$ cat src/rtl/mips_pkg.sv
// Shared definitions for the memory-access stage: FSM state encoding,
// the data value returned when a bus access times out, and a small
// decode helper used by the stage logic.
package mips_pkg;

    // Memory-access handshake states.
    typedef enum logic [1:0] {
        IDLE = 2'd0,
        BUSY = 2'd1,
        DONE = 2'd2
    } mau_state_e;

    // Read data substituted when the bus never acknowledges (watchdog build).
    localparam logic [31:0] TIMEOUT_FILL = 32'hDEADBEEF;

    // Number of (flag, enable) branch-condition pairs resolved in MEM.
    localparam int NUM_BRANCH_CONDS = 6;

    // An instruction is a load only when it reads memory and does not write it;
    // MemWrite together with MemtoReg behaves as a store.
    function automatic logic is_load(input logic mem_write, input logic mem_to_reg);
        return mem_to_reg & ~mem_write;
    endfunction

endpackage

$ cat src/rtl/branch_resolve.sv
// Purely combinational branch decision: OR of every enabled condition flag.
module branch_resolve
    import mips_pkg::*;
(
    input  logic gtz,
    input  logic ne,
    input  logic eq,
    input  logic gez,
    input  logic lez,
    input  logic ltz,
    input  logic Branch_gtz,
    input  logic Branch_ne,
    input  logic Branch_eq,
    input  logic Branch_gez,
    input  logic Branch_lez,
    input  logic Branch_ltz,
    output logic branch_taken
);

    logic [NUM_BRANCH_CONDS-1:0] cond_flags;
    logic [NUM_BRANCH_CONDS-1:0] cond_en;
    logic [NUM_BRANCH_CONDS-1:0] cond_hit;

    assign cond_flags = {gtz, ne, eq, gez, lez, ltz};
    assign cond_en    = {Branch_gtz, Branch_ne, Branch_eq, Branch_gez, Branch_lez, Branch_ltz};

    genvar gi;
    generate
        for (gi = 0; gi < NUM_BRANCH_CONDS; gi++) begin : g_pair
            assign cond_hit[gi] = cond_flags[gi] & cond_en[gi];
        end
    endgenerate

    assign branch_taken = |cond_hit;

endmodule

$ cat src/rtl/mem_access_unit.sv
// MEM pipeline stage: branch redirect, a three-state handshake with the
// data-memory bus that stalls the upstream pipeline while an access is
// outstanding, and the registered hand-off to MEM/WB.
// Optional feature: define MEM_TIMEOUT_EN to add a BUSY-state watchdog that
// abandons an unacknowledged access after TIMEOUT_CYCLES cycles, returns
// TIMEOUT_FILL as read data and raises the sticky mem_err flag.
module mem_access_unit
    import mips_pkg::*;
#(
    parameter int TIMEOUT_CYCLES = 16
) (
    input  logic        clk,
    input  logic        rst,
    input  logic [31:0] new_pc,
    input  logic [31:0] ALU_result,
    input  logic [31:0] rData_reg2,
    input  logic [4:0]  wAddr_reg,
    input  logic        RegWrite,
    input  logic        MemWrite,
    input  logic        MemtoReg,
    input  logic        gtz,
    input  logic        ne,
    input  logic        eq,
    input  logic        gez,
    input  logic        lez,
    input  logic        ltz,
    input  logic        Branch_gtz,
    input  logic        Branch_ne,
    input  logic        Branch_eq,
    input  logic        Branch_gez,
    input  logic        Branch_lez,
    input  logic        Branch_ltz,
    output logic        branch_taken,
    output logic [31:0] branch_target,
    output logic        mem_req,
    output logic        mem_we,
    output logic [31:0] mem_addr,
    output logic [31:0] mem_wdata,
    input  logic        mem_ack,
    input  logic [31:0] mem_rdata,
    output logic        stall,
    output logic        wb_valid,
    output logic [31:0] wb_rdata,
    output logic [31:0] wb_alu,
    output logic [4:0]  wb_wAddr,
    output logic        wb_RegWrite,
    output logic        wb_MemtoReg,
    output logic        mem_err
);

    mau_state_e  state_q, state_d;
    logic        access;
    logic        load_instr;
    logic        retire;
    logic        timeout_hit;

    logic        mem_req_q;
    logic        mem_we_q;
    logic [31:0] mem_addr_q;
    logic [31:0] mem_wdata_q;
    logic [31:0] rdata_q;

    logic        wb_valid_q;
    logic [31:0] wb_rdata_q;
    logic [31:0] wb_alu_q;
    logic [4:0]  wb_wAddr_q;
    logic        wb_RegWrite_q;
    logic        wb_MemtoReg_q;

    assign access     = MemWrite | MemtoReg;
    assign load_instr = is_load(MemWrite, MemtoReg);

    // Branch resolution does not depend on the FSM; the PC only honours it when stall is low.
    branch_resolve u_branch_resolve (
        .gtz          (gtz),
        .ne           (ne),
        .eq           (eq),
        .gez          (gez),
        .lez          (lez),
        .ltz          (ltz),
        .Branch_gtz   (Branch_gtz),
        .Branch_ne    (Branch_ne),
        .Branch_eq    (Branch_eq),
        .Branch_gez   (Branch_gez),
        .Branch_lez   (Branch_lez),
        .Branch_ltz   (Branch_ltz),
        .branch_taken (branch_taken)
    );
    assign branch_target = new_pc;

`ifdef MEM_TIMEOUT_EN
    localparam int CNT_W = $clog2(TIMEOUT_CYCLES + 1);

    logic [CNT_W-1:0] wait_cnt_q, wait_cnt_d;
    logic             mem_err_q;

    // Watchdog: count unacknowledged BUSY cycles, fire on the last allowed one.
    always_comb begin
        wait_cnt_d  = '0;
        timeout_hit = 1'b0;
        if (state_q == BUSY && !mem_ack) begin
            timeout_hit = (wait_cnt_q == CNT_W'(TIMEOUT_CYCLES - 1));
            wait_cnt_d  = timeout_hit ? '0 : wait_cnt_q + 1'b1;
        end
    end

    // Watchdog counter and sticky error flag; only reset clears the flag.
    always_ff @(posedge clk) begin
        if (rst) begin
            wait_cnt_q <= '0;
            mem_err_q  <= 1'b0;
        end else begin
            wait_cnt_q <= wait_cnt_d;
            if (timeout_hit) begin
                mem_err_q <= 1'b1;
            end
        end
    end

    assign mem_err = mem_err_q;
`else
    logic unused_timeout_cfg;

    assign timeout_hit        = 1'b0;
    assign mem_err            = 1'b0;
    assign unused_timeout_cfg = (TIMEOUT_CYCLES != 0);
`endif

    // FSM state register.
    always_ff @(posedge clk) begin
        if (rst) begin
            state_q <= IDLE;
        end else begin
            state_q <= state_d;
        end
    end

    // Next state, stall and retirement; acks outside BUSY are ignored.
    always_comb begin
        state_d = state_q;
        stall   = 1'b0;
        retire  = 1'b0;
        case (state_q)
            IDLE: begin
                if (access) begin
                    state_d = BUSY;
                    stall   = 1'b1;
                end else begin
                    retire  = 1'b1;
                end
            end
            BUSY: begin
                stall = 1'b1;
                if (mem_ack || timeout_hit) begin
                    state_d = DONE;
                end
            end
            DONE: begin
                retire  = 1'b1;
                state_d = IDLE;
            end
            default: begin
                state_d = IDLE;
            end
        endcase
    end

    // Registered bus request; address and data latched as the access starts.
    always_ff @(posedge clk) begin
        if (rst) begin
            mem_req_q   <= 1'b0;
            mem_we_q    <= 1'b0;
            mem_addr_q  <= '0;
            mem_wdata_q <= '0;
        end else begin
            mem_req_q <= (state_d == BUSY);
            mem_we_q  <= (state_d == BUSY) && MemWrite;
            if (state_q == IDLE && state_d == BUSY) begin
                mem_addr_q  <= ALU_result;
                mem_wdata_q <= rData_reg2;
            end
        end
    end

    // Capture read data on the acknowledging BUSY cycle (or the fill value on timeout).
    always_ff @(posedge clk) begin
        if (rst) begin
            rdata_q <= '0;
        end else if (state_q == BUSY) begin
            if (mem_ack) begin
                rdata_q <= mem_rdata;
            end else if (timeout_hit) begin
                rdata_q <= TIMEOUT_FILL;
            end
        end
    end

    // MEM/WB hand-off: one-cycle valid pulse after each retirement.
    always_ff @(posedge clk) begin
        if (rst) begin
            wb_valid_q    <= 1'b0;
            wb_rdata_q    <= '0;
            wb_alu_q      <= '0;
            wb_wAddr_q    <= '0;
            wb_RegWrite_q <= 1'b0;
            wb_MemtoReg_q <= 1'b0;
        end else begin
            wb_valid_q <= retire;
            if (retire) begin
                wb_rdata_q    <= load_instr ? rdata_q : 32'd0;
                wb_alu_q      <= ALU_result;
                wb_wAddr_q    <= wAddr_reg;
                wb_RegWrite_q <= RegWrite;
                wb_MemtoReg_q <= load_instr;
            end
        end
    end

    assign mem_req     = mem_req_q;
    assign mem_we      = mem_we_q;
    assign mem_addr    = mem_addr_q;
    assign mem_wdata   = mem_wdata_q;
    assign wb_valid    = wb_valid_q;
    assign wb_rdata    = wb_rdata_q;
    assign wb_alu      = wb_alu_q;
    assign wb_wAddr    = wb_wAddr_q;
    assign wb_RegWrite = wb_RegWrite_q;
    assign wb_MemtoReg = wb_MemtoReg_q;

endmodule

$ cat config.mk
export PLATFORM = ihp-sg13g2
export DESIGN_NAME = mem_access_unit
export DESIGN_NICKNAME = d
export VERILOG_FILES = /design/src/rtl/mips_pkg.sv /design/src/rtl/branch_resolve.sv /design/src/rtl/mem_access_unit.sv
export SDC_FILE = /design/constraint.sdc
export NUM_CORES = 1
export LEC_CHECK = 0
export BUFFER_PORTS_ARGS = -buffer_cell sg13g2_buf_2
export CORE_AREA = 22 22 188 191
export CTS_BUF_LIST = sg13g2_buf_2
export CTS_CLUSTER_SIZE = 4
export DETAILED_ROUTE_END_ITERATION = 12
export DIE_AREA = 0 0 210 213
export PLACE_DENSITY = 0.95
export SYNTH_ARGS = -nofsm -noshare
export SYNTH_HDL_FRONTEND = slang
export SYNTH_SLANG_ARGS = --single-unit
$ cat constraint.sdc
create_clock -name clk -period 1.81 [get_ports clk]
set_clock_uncertainty 0.1 [all_clocks]
set_input_delay 0.0905 -clock clk [delete_from_list [all_inputs] [get_ports clk]]
set_output_delay 0.0905 -clock clk [all_outputs]
set_load 0.02 [all_outputs]
==> out/metrics.csv, run 1 <==
metric,value,unit
Hold Crit Class,input port to output port,
most used cells in the layout excluding fill and tap cells,"buf_2, nor2b_1, dfrbpq_1, tiehi, mux2_1",
Setup WS post-layout,0.164,ns
"Setup violations, final",0,
endpoint class of the critical path,flop,
Detailed Place HPWL,27800,um
most area-consuming cells after synthesis,"dfrbpq_1, mux2_1, nor2b_1, buf_1, and3_1",
status,finished with violations,
Final Max Tran Viols,0,
Die Y,213,um
Yosys top cell by area,dfrbpq_1,
layout cell share with drive strength beyond 1,0.233,
Setup CP Type,flop to flop,
TNS Setup,0,ns
Max Fclk,607,MHz
total power,0.00818,W
post-layout util,0.764,
pre-CTS WS,0.298,ns
maximum fanout along the worst path,8,
DRT antenna net count,0,
Num CTS Buffers,49,
register bit total from synthesis,171,
Synth Warn #,1,
placed cell count,1176,
maxcap violations,0,
worst skew pair latency,0.46,ns
clock network fraction of total power,0.188,
Gate power share,0.151,
Storage cell area,8380,um2
die area,44700,um2
1st-iter DRT viols,516,
Fill cells,974,
initial core utilization,0.551,
Routed WL per cell,31.9,um
CTS max path bufs,3,
Worst Setup Start Kind,flop,
vias in the first global route,7694,
via count,7626,
Critical Path AT,1.89,ns
Clock Sinks,171,
RePlAce Congestion,0.596,
RSZ-0062 raised after global routing,false,
Multi-input gate area,5910,um2
"most common cell after layout, fill and taps aside",buf_2,
H-tree level count,5,
period utilization,0.910,
Power Density,389,nW/um2
die span in x,210,um
vias per std cell,5.62,
average size of a mapped cell,20.3,um2
diode count,0,
Post-Syn Area,15200,um2
Yosys cell types,23,
global-route wire length before repair,62400,um
Psw,0.00163,W
Worst Max-Slew Pin Slew,0.259,ns
Syn Inst Count,748,
VDD IR max,0.00414,V
WL final,43200,um
placeable core area,27500,um2
DR pass1 iterations,5,
All-Layer GR Usage,0.126,
pins over their fanout limit,1,
Reg power frac,0.661,
sw frac,0.199,
Yosys top cell area share,0.552,
Layout area overhead,38.7,%
failing checks,fanout limit,
Cell Int Power,0.00655,W
IO Pins,324,
"Seq/Total Area, Yosys",0.552,
fin cells,1356,
drt drc,0,
Leakage,599,nW
Final min period,1.65,ns
Worst EP required,2.06,ns
CTS root buffer,buf_2,
fin nets,1498,
final hold violations,0,
largest net degree at the start of global routing,17,
Port Buffers,258,
initial antenna violation count,0,
row cnt,44,
slew margin rel.,0.897,
Most used DFF post-synth,dfrbpq_1,
clock-pin transition on the worst setup and hold timing paths,0.07,ns
Tapcells,0,
remaining global-route overflow,0,
TritonCTS clock tree,built,
==> worst paths after layout <==
| path | cells after the start | start | endpoint | slack [ns] |
|---|---|---|---|---|
| worst min register to register | 2 | wb_MemtoReg | wb_MemtoReg | 0.23 |
| worst max-delay path | 8 | state_q[1] | rdata_q[12] | 0.16 |
| worst min-delay path | 0 | new_pc[29] | branch_target[29] | 0.08 |
| worst max register to register | 8 | state_q[1] | rdata_q[12] | 0.16 |
==> sequential cells by signal (all words and copies together), names as in the netlist, 2 cells and up <==
name and flops:
mem_addr 32, rdata_q 32, wb_alu 32, state_q 2, mem_wdata 32, wb_rdata 32
wb_wAddr 5
==> power by group through the flow <==
stage                     clock network [W]  registers (W)  logic, W
final                               0.00154        0.00541   0.00123
after global routing                0.00170        0.00541   0.00131
after CTS                           0.00148        0.00540   0.00117
after detailed placement                  0        0.00550   0.00102
after global placement                    0        0.00549  0.000992
after floorplan                           0        0.00558  0.000627
==> final cells by class <==
| type | instances | area share |
|---|---|---|
| repair buffers | 472 | 0.237 |
| clock buffers | 49 | 0.0211 |
| flip-flops and latches | 171 | 0.398 |
| multi-input cells | 479 | 0.281 |
| clock inverters | 11 | 0.00284 |
| tie cells | 172 | 0.0593 |
| inverters | 2 | 0.000517 |
==> synthesized netlist by cell type, types with 2 or more instances <==
cell type and n:
dfrbpq_1 171, inv_1 2, a22oi_1 16, buf_2 19, and3_1 19, and2_1 2
nor2b_1 250, buf_1 65, buf_4 2, mux2_1 153, o21ai_1 14, nor2_1 3
buf_8 8, a21oi_1 2, a221oi_1 14
==> layer usage <==
metal | global-route usage | vias up | wire (um)
Metal2 | 0.343 | 3638 | 23800
Metal3 | 0.176 | 355 | 17200
Metal1 | - | 3633 | -
Metal5 | 0 | - | 0
Metal4 | 0.00592 | 0 | 2220
==> per-stage QoR <==
step	hold slack, ns	cell area, um2
after CTS	0.0811	21000
final	0.0810	21000
after floorplan	0.145	16400
after global placement	0.0811	18600
after global routing	0.0813	21000
after detailed placement	0.0811	18600
==> what timing repair did <==
| item | 4_1_cts | 5_1_grt |
|---|---|---|
| gates resized for setup | 0 | 0 |
| hold buffers | 116 | 0 |
| setup buffers | 0 | 4 |
| endpoints found under the setup margin | 0 | 8 |
| endpoints found under the hold margin | 148 | 0 |
==> cells by family after synthesis <==
logic type,synth area share
AOI/OAI and AO/OA,0.0352
muxes,0.183
DFF,0.552
and+or+nand+nor,0.171
buffers and inverters,0.0575
other,0.000957
==> worst max-delay path, cell delays in order, from the launching register on <==
cell	delay [ns]
dfrbpq_1	0.24
buf_1	0.19
nand3b_1	0.12
buf_4	0.11
buf_1	0.08
buf_1	0.09
mux2_1	0.16
nor2b_1	0.07
dlygate4sd3_1	0.37
No activity file was read; power rests on OpenSTA's default activity.
==> run 2, diff against run 1 <==
--- a/config.mk
+++ b/config.mk
@@ -14,2 +14,3 @@
 export PLACE_DENSITY = 0.95
+export SKIP_LAST_GASP = 1
 export SYNTH_ARGS = -nofsm -noshare
==> constraint.sdc (replaced) <==
create_clock -name clk -period 1.81 [get_ports clk]
set_clock_uncertainty 0.1 [all_clocks]
set_input_delay 0.181 -clock clk [delete_from_list [all_inputs] [get_ports clk]]
set_output_delay 0.181 -clock clk [all_outputs]
set_load 0.02 [all_outputs]
==> run 2 against run 1 <==
Effect of this change:
- design area is 1.1% lower
- maximum frequency is 4.1% higher
- first-iteration DRC count is 10% higher
- register-to-register slack better by 0.07 ns
- die area stayed put
- the run still ends with fanout limit unresolved
- combinational power hardly changed
- setup slack better by 0.065 ns
- power is 0.15% lower
- sequential share of layout area is 0.44 points higher
- critical path type unchanged
- global-route usage hardly changed
- largest power group unchanged
- largest cell class unchanged
- clock power hardly changed
==> out/metrics.csv, run 2 (synthesis results as in run 1) <==
metric,value,unit,change
Critical R2R Capture,mem_addr[11],,
Setup WS post-layout,0.229,ns,+0.0652 ns
Worst EP required,2.02,ns,-0.04 ns
pins over their fanout limit,1,,unchanged
initial core utilization,0.551,,unchanged
CTS max path bufs,3,,unchanged
Tapcells,0,,unchanged
Clock Sinks,171,,unchanged
"most common cell after layout, fill and taps aside",buf_2,,
Detailed Place HPWL,28200,um,+1.6%
failing checks,fanout limit,,
"Setup violations, final",0,,unchanged
Reg2Reg Depth,7,,-1
H-tree level count,5,,unchanged
1st-iter DRT viols,568,,+10%
RePlAce Congestion,0.601,,+0.79%
Gate power share,0.148,,-0.003
slew margin rel.,0.874,,-0.0225
Critical Path AT,1.79,ns,-0.10 ns
fin nets,1477,,-1.4%
DRT antenna net count,0,,unchanged
sw frac,0.200,,+0.000614
largest net degree at the start of global routing,17,,unchanged
initial antenna violation count,0,,unchanged
WL final,42700,um,-1.1%
worst hold start,rst,,
Psw,0.00163,W,+0.16%
Routed WL per cell,32.0,um,+0.47%
Reg power frac,0.662,,about the same
drt drc,0,,unchanged
Leakage,608,nW,+1.5%
die span in x,210,um,unchanged
Final min period,1.58,ns,-0.0652 ns
period utilization,0.874,,-0.0360
Area after DPL,18600,um2,-0.16%
final instance area,20800,um2,-1.1%
TritonCTS clock tree,built,,
Cell Int Power,0.00654,W,-0.23%
Die Y,213,um,unchanged
TNS Setup,0,ns,unchanged
layout cell share with drive strength beyond 1,0.240,,+0.00741
die area,44700,um2,unchanged
Final Max Tran Viols,0,,unchanged
pre-CTS WS,0.254,ns,-0.0438 ns
Power Density,392,nW/um2,+0.94%
worst hold endpoint,mem_addr[15],,
vias in the first global route,7619,,-0.97%
CTS root buffer,buf_2,,
status,finished with violations,,
Setup CP Type,flop to flop,,
setup bufs post-CTS,0,,unchanged
Layout area overhead,37.2,%,
Worst Setup Start Kind,flop,,
IO Pins,324,,unchanged
RSZ-0062 raised after global routing,false,,
maximum fanout along the worst path,8,,unchanged
Hold Crit Class,input port to flop,,
final hold violations,0,,unchanged
global-route wire length before repair,62200,um,-0.24%
VDD IR max,0.00434,V,+4.9%
Num CTS Buffers,49,,unchanged
diode count,0,,unchanged
post-layout util,0.756,,-0.00830
All-Layer GR Usage,0.126,,+0.000131
Crit Reg-Reg Startpoint,state_q[1],,
remaining global-route overflow,0,,unchanged
Hold Path Stages,4,,+4
row cnt,44,,unchanged
maxcap violations,0,,unchanged
Worst Max-Slew Pin Slew,0.315,ns,+0.0565 ns
Max Fclk,632,MHz,+4.1%
clock network fraction of total power,0.190,,+0.002
placeable core area,27500,um2,unchanged
vias per std cell,5.66,,+0.64%
Port Buffers,258,,unchanged
worst skew pair latency,0.44,ns,-0.02 ns
endpoint class of the critical path,flop,,
via count,7556,,-0.92%
most used cells in the layout excluding fill and tap cells,"buf_2, nor2b_1, dfrbpq_1, tiehi, mux2_1",,
Worst R2R Setup Slack,0.23,ns,+0.07 ns
DR pass1 iterations,4,,-1
post-CTS sizing,0,,unchanged
clock-pin transition on the worst setup and hold timing paths,0.09,ns,+0.02 ns
[run 2: metrics by stage]
stage                     cells  total power, W  hold WS [ns]
after floorplan             918         0.00621         0.236
after global placement     1168         0.00648         0.196
after detailed placement   1169         0.00652         0.206
after CTS                  1335         0.00806        0.0324
after global routing       1335         0.00841        0.0106
final                      1335         0.00817        0.0469
[run 2: routing by layer]
metal / global-route usage / wire (um) / vias up
Metal1: - / - / 3606
Metal2: 0.345 / 23700 / 3654
Metal3: 0.172 / 16700 / 294
Metal4: 0.0100 / 2370 / 2
Metal5: 0 / 8 / -
[run 2: worst max-delay path, stage by stage (launching register included)]
cell and delay [ns]:
dfrbpq_1 0.25, buf_2 0.14, nor3_1 0.18, buf_8 0.14
buf_4 0.12, buf_2 0.10, buf_1 0.21, mux2_1 0.23
[run 2: repair_timing]
action / in CTS / in global routing
endpoints found under the setup margin: 0 / 0
hold buffers: 106 / 0
hold endpoints to repair: 142 / 0
[run 2: how the worst max path moves through the flow]
stage,start,to,slack (ns),depth (start not counted)
2_1_floorplan,state_q[0],mem_addr[12],0.70,5
3_3_place_gp,MemtoReg,mem_addr[7],0.35,7
3_5_place_dp,MemtoReg,mem_addr[11],0.25,8
4_1_cts,state_q[1],mem_addr[11],0.25,7
5_1_grt,state_q[1],mem_addr[11],0.16,7
6_report,state_q[1],mem_addr[11],0.23,7
[run 2: layout make-up]
class / instances / area [um2]
Sequential cell: 171 / 8380
Fill cell: 991 / 6720
Multi-Input combinational cell: 479 / 5910
Timing Repair Buffer: 451 / 4770
Tie cell: 172 / 1250
Clock buffer: 49 / 445
Clock inverter: 11 / 59.9
Inverter: 2 / 10.9
[run 2: power groups by stage]
stage	combinational (W)	sequential, W	clock [W]
floorplan	0.000627	0.00558	0
global placement	0.000989	0.00549	0
detailed placement	0.00102	0.00550	0
CTS	0.00116	0.00540	0.00150
global route	0.00129	0.00541	0.00172
finish	0.00121	0.00541	0.00155
==> run 3, diff against run 2 <==
Settings changed: HOLD_SLACK_MARGIN set to 0.1.
==> run 3 against run 2 <==
Effect of this change:
- the run still ends with fanout limit unresolved
- clock power hardly changed
- non-clock buffer count up 3
- combinational power is essentially flat
- power is 0.24% higher
- critical path type unchanged
- largest power group unchanged
- highest routed layer is now Metal4
==> out/metrics.csv, run 3 (synthesis results as in run 1) <==
metric,value,unit,change
status,finished with violations,,
failing checks,fanout limit,,
initial antenna violation count,0,,unchanged
global-route wire length before repair,63000,um,+1.3%
drt drc,0,,unchanged
VDD IR max,0.00356,V,-18%
placeable core area,27500,um2,unchanged
Clock Sinks,171,,unchanged
diode count,0,,unchanged
Max Fclk,595,MHz,-6.0%
TritonCTS clock tree,built,,
Hold Crit Class,flop to flop,,
Worst R2R Setup Slack,0.13,ns,-0.10 ns
RSZ-0062 raised after global routing,false,,
Routed WL per cell,32.6,um,+1.8%
Power Density,392,nW/um2,about the same
DR WL Metal4,2510,um,+5.5%
vias in the first global route,7734,,+1.5%
DR pass1 iterations,5,,+1
pins over their fanout limit,1,,unchanged
All-Layer GR Usage,0.128,,+0.00209
Setup CP Type,flop to flop,,
Worst Setup Start Kind,flop,,
RePlAce Congestion,0.601,,unchanged
DRT Metal2 WL,24100,um,+1.7%
Final min period,1.68,ns,+0.100 ns
Port Buffers,258,,unchanged
"most common cell after layout, fill and taps aside",buf_2,,
final hold violations,0,,unchanged
IO Pins,324,,unchanged
CTS root buffer,buf_2,,
Layout area overhead,37.5,%,
DRT antenna net count,0,,unchanged
clock-pin transition on the worst setup and hold timing paths,0.07,ns,-0.02 ns
CP Cell Sequence,buf_2 > nor3_1 > buf_8 > buf_4 > buf_2 > mux2_1 > dlygate4sd3_1,,
endpoint class of the critical path,flop,,
row cnt,44,,unchanged
Critical Path AT,1.90,ns,+0.11 ns
Num CTS Buffers,49,,unchanged
setup bufs post-CTS,0,,unchanged
Worst EP required,2.03,ns,about the same
fin nets,1480,,+0.20%
period utilization,0.929,,+0.0553
vias per std cell,5.73,,+1.2%
die area,44700,um2,unchanged
largest net degree at the start of global routing,17,,unchanged
Detailed Place HPWL,28200,um,unchanged
Leakage,607,nW,-0.19%
maximum fanout along the worst path,8,,unchanged
worst skew pair latency,0.44,ns,about the same
max incr delay on CP,0.39,ns,+0.14 ns
most frequent CP cell,buf_2,,
Die Y,213,um,unchanged
TNS Setup,0,ns,unchanged
most used cells in the layout excluding fill and tap cells,"buf_2, nor2b_1, dfrbpq_1, tiehi, mux2_1",,
pre-CTS WS,0.254,ns,unchanged
Crit-path slowest cell,dlygate4sd3_1,,
H-tree level count,5,,unchanged
slew margin rel.,0.876,,+0.00181
initial core utilization,0.551,,unchanged
layout cell share with drive strength beyond 1,0.240,,-0.000539
remaining global-route overflow,0,,unchanged
maxcap violations,0,,unchanged
Setup WS post-layout,0.129,ns,-0.100 ns
"Setup violations, final",0,,unchanged
1st-iter DRT viols,601,,+5.8%
Tapcells,0,,unchanged
Metal3 wire length,17000,um,+2.0%
via count,7667,,+1.5%
CTS max path bufs,3,,unchanged
Worst Max-Slew Pin Slew,0.311,ns,-0.00454 ns
Final Max Tran Viols,0,,unchanged
WL final,43600,um,+2.0%
die span in x,210,um,unchanged
run 3: cell types whose count changed in the layout (fill, tap and decap cells not counted), sizes merged:
cell         before  now
dlygate4sd3     106  109
run 3: worst max-delay path: cells and delay by family (launching register included):
| family | cells | cell delay [ns] |
|---|---|---|
| buffers and inverters | 5 | 0.88 |
| AND/OR/NAND/NOR | 1 | 0.18 |
| multiplexers | 1 | 0.16 |
| flip-flops | 1 | 0.25 |
run 3: final timing paths:
kind	start	to	depth (start not counted)
max reg2reg	state_q[1]	mem_addr[15]	7
min reg2reg	wb_MemtoReg	wb_MemtoReg	2
max	state_q[1]	mem_addr[15]	7
min	wb_MemtoReg	wb_MemtoReg	2
run 3: area by class of cell:
cell class                 instances  area (um2)
multi-input combinational        479        5910
sequential                       171        8380
clock inverter                    11        59.9
inverter                           2        10.9
clock buffer                      49         445
fill                             987        6680
tie                              172        1250
timing repair buffer             454        4820
run 3: per-stage QoR:
step           utilization  total power [W]  cells  cell area (um2)  hold WS, ns
5_1_grt              0.758          0.00842   1338            20900        0.207
2_1_floorplan            -          0.00621    918            16400        0.236
3_3_place_gp         0.674          0.00648   1168            18600        0.196
4_1_cts              0.758          0.00806   1338            20900        0.225
6_report             0.758          0.00819   1338            20900        0.235
3_5_place_dp         0.675          0.00652   1169            18600        0.206
run 3: what timing repair did:
| action | CTS | global route |
|---|---|---|
| hold buffers | 109 | 0 |
| gates resized for setup | 0 | 0 |
| setup endpoints to repair | 0 | 0 |
| endpoints found under the hold margin | 155 | 0 |
run 3: report_power, final:
group / internal [W] / total (W) / switching (W)
Combinational: 0.000661 / 0.00122 / 0.000561
Clock: 0.000556 / 0.00156 / 0.00100
Sequential: 0.00532 / 0.00541 / 0.0000846
run 3: metal layers:
layer,GRT usage,part of all wire,vias to the layer above
Metal3,0.174,0.39,345
Metal2,0.350,0.55,3711
Metal1,-,-,3611
Metal4,0.0121,0.057,0
Metal5,0,0,-
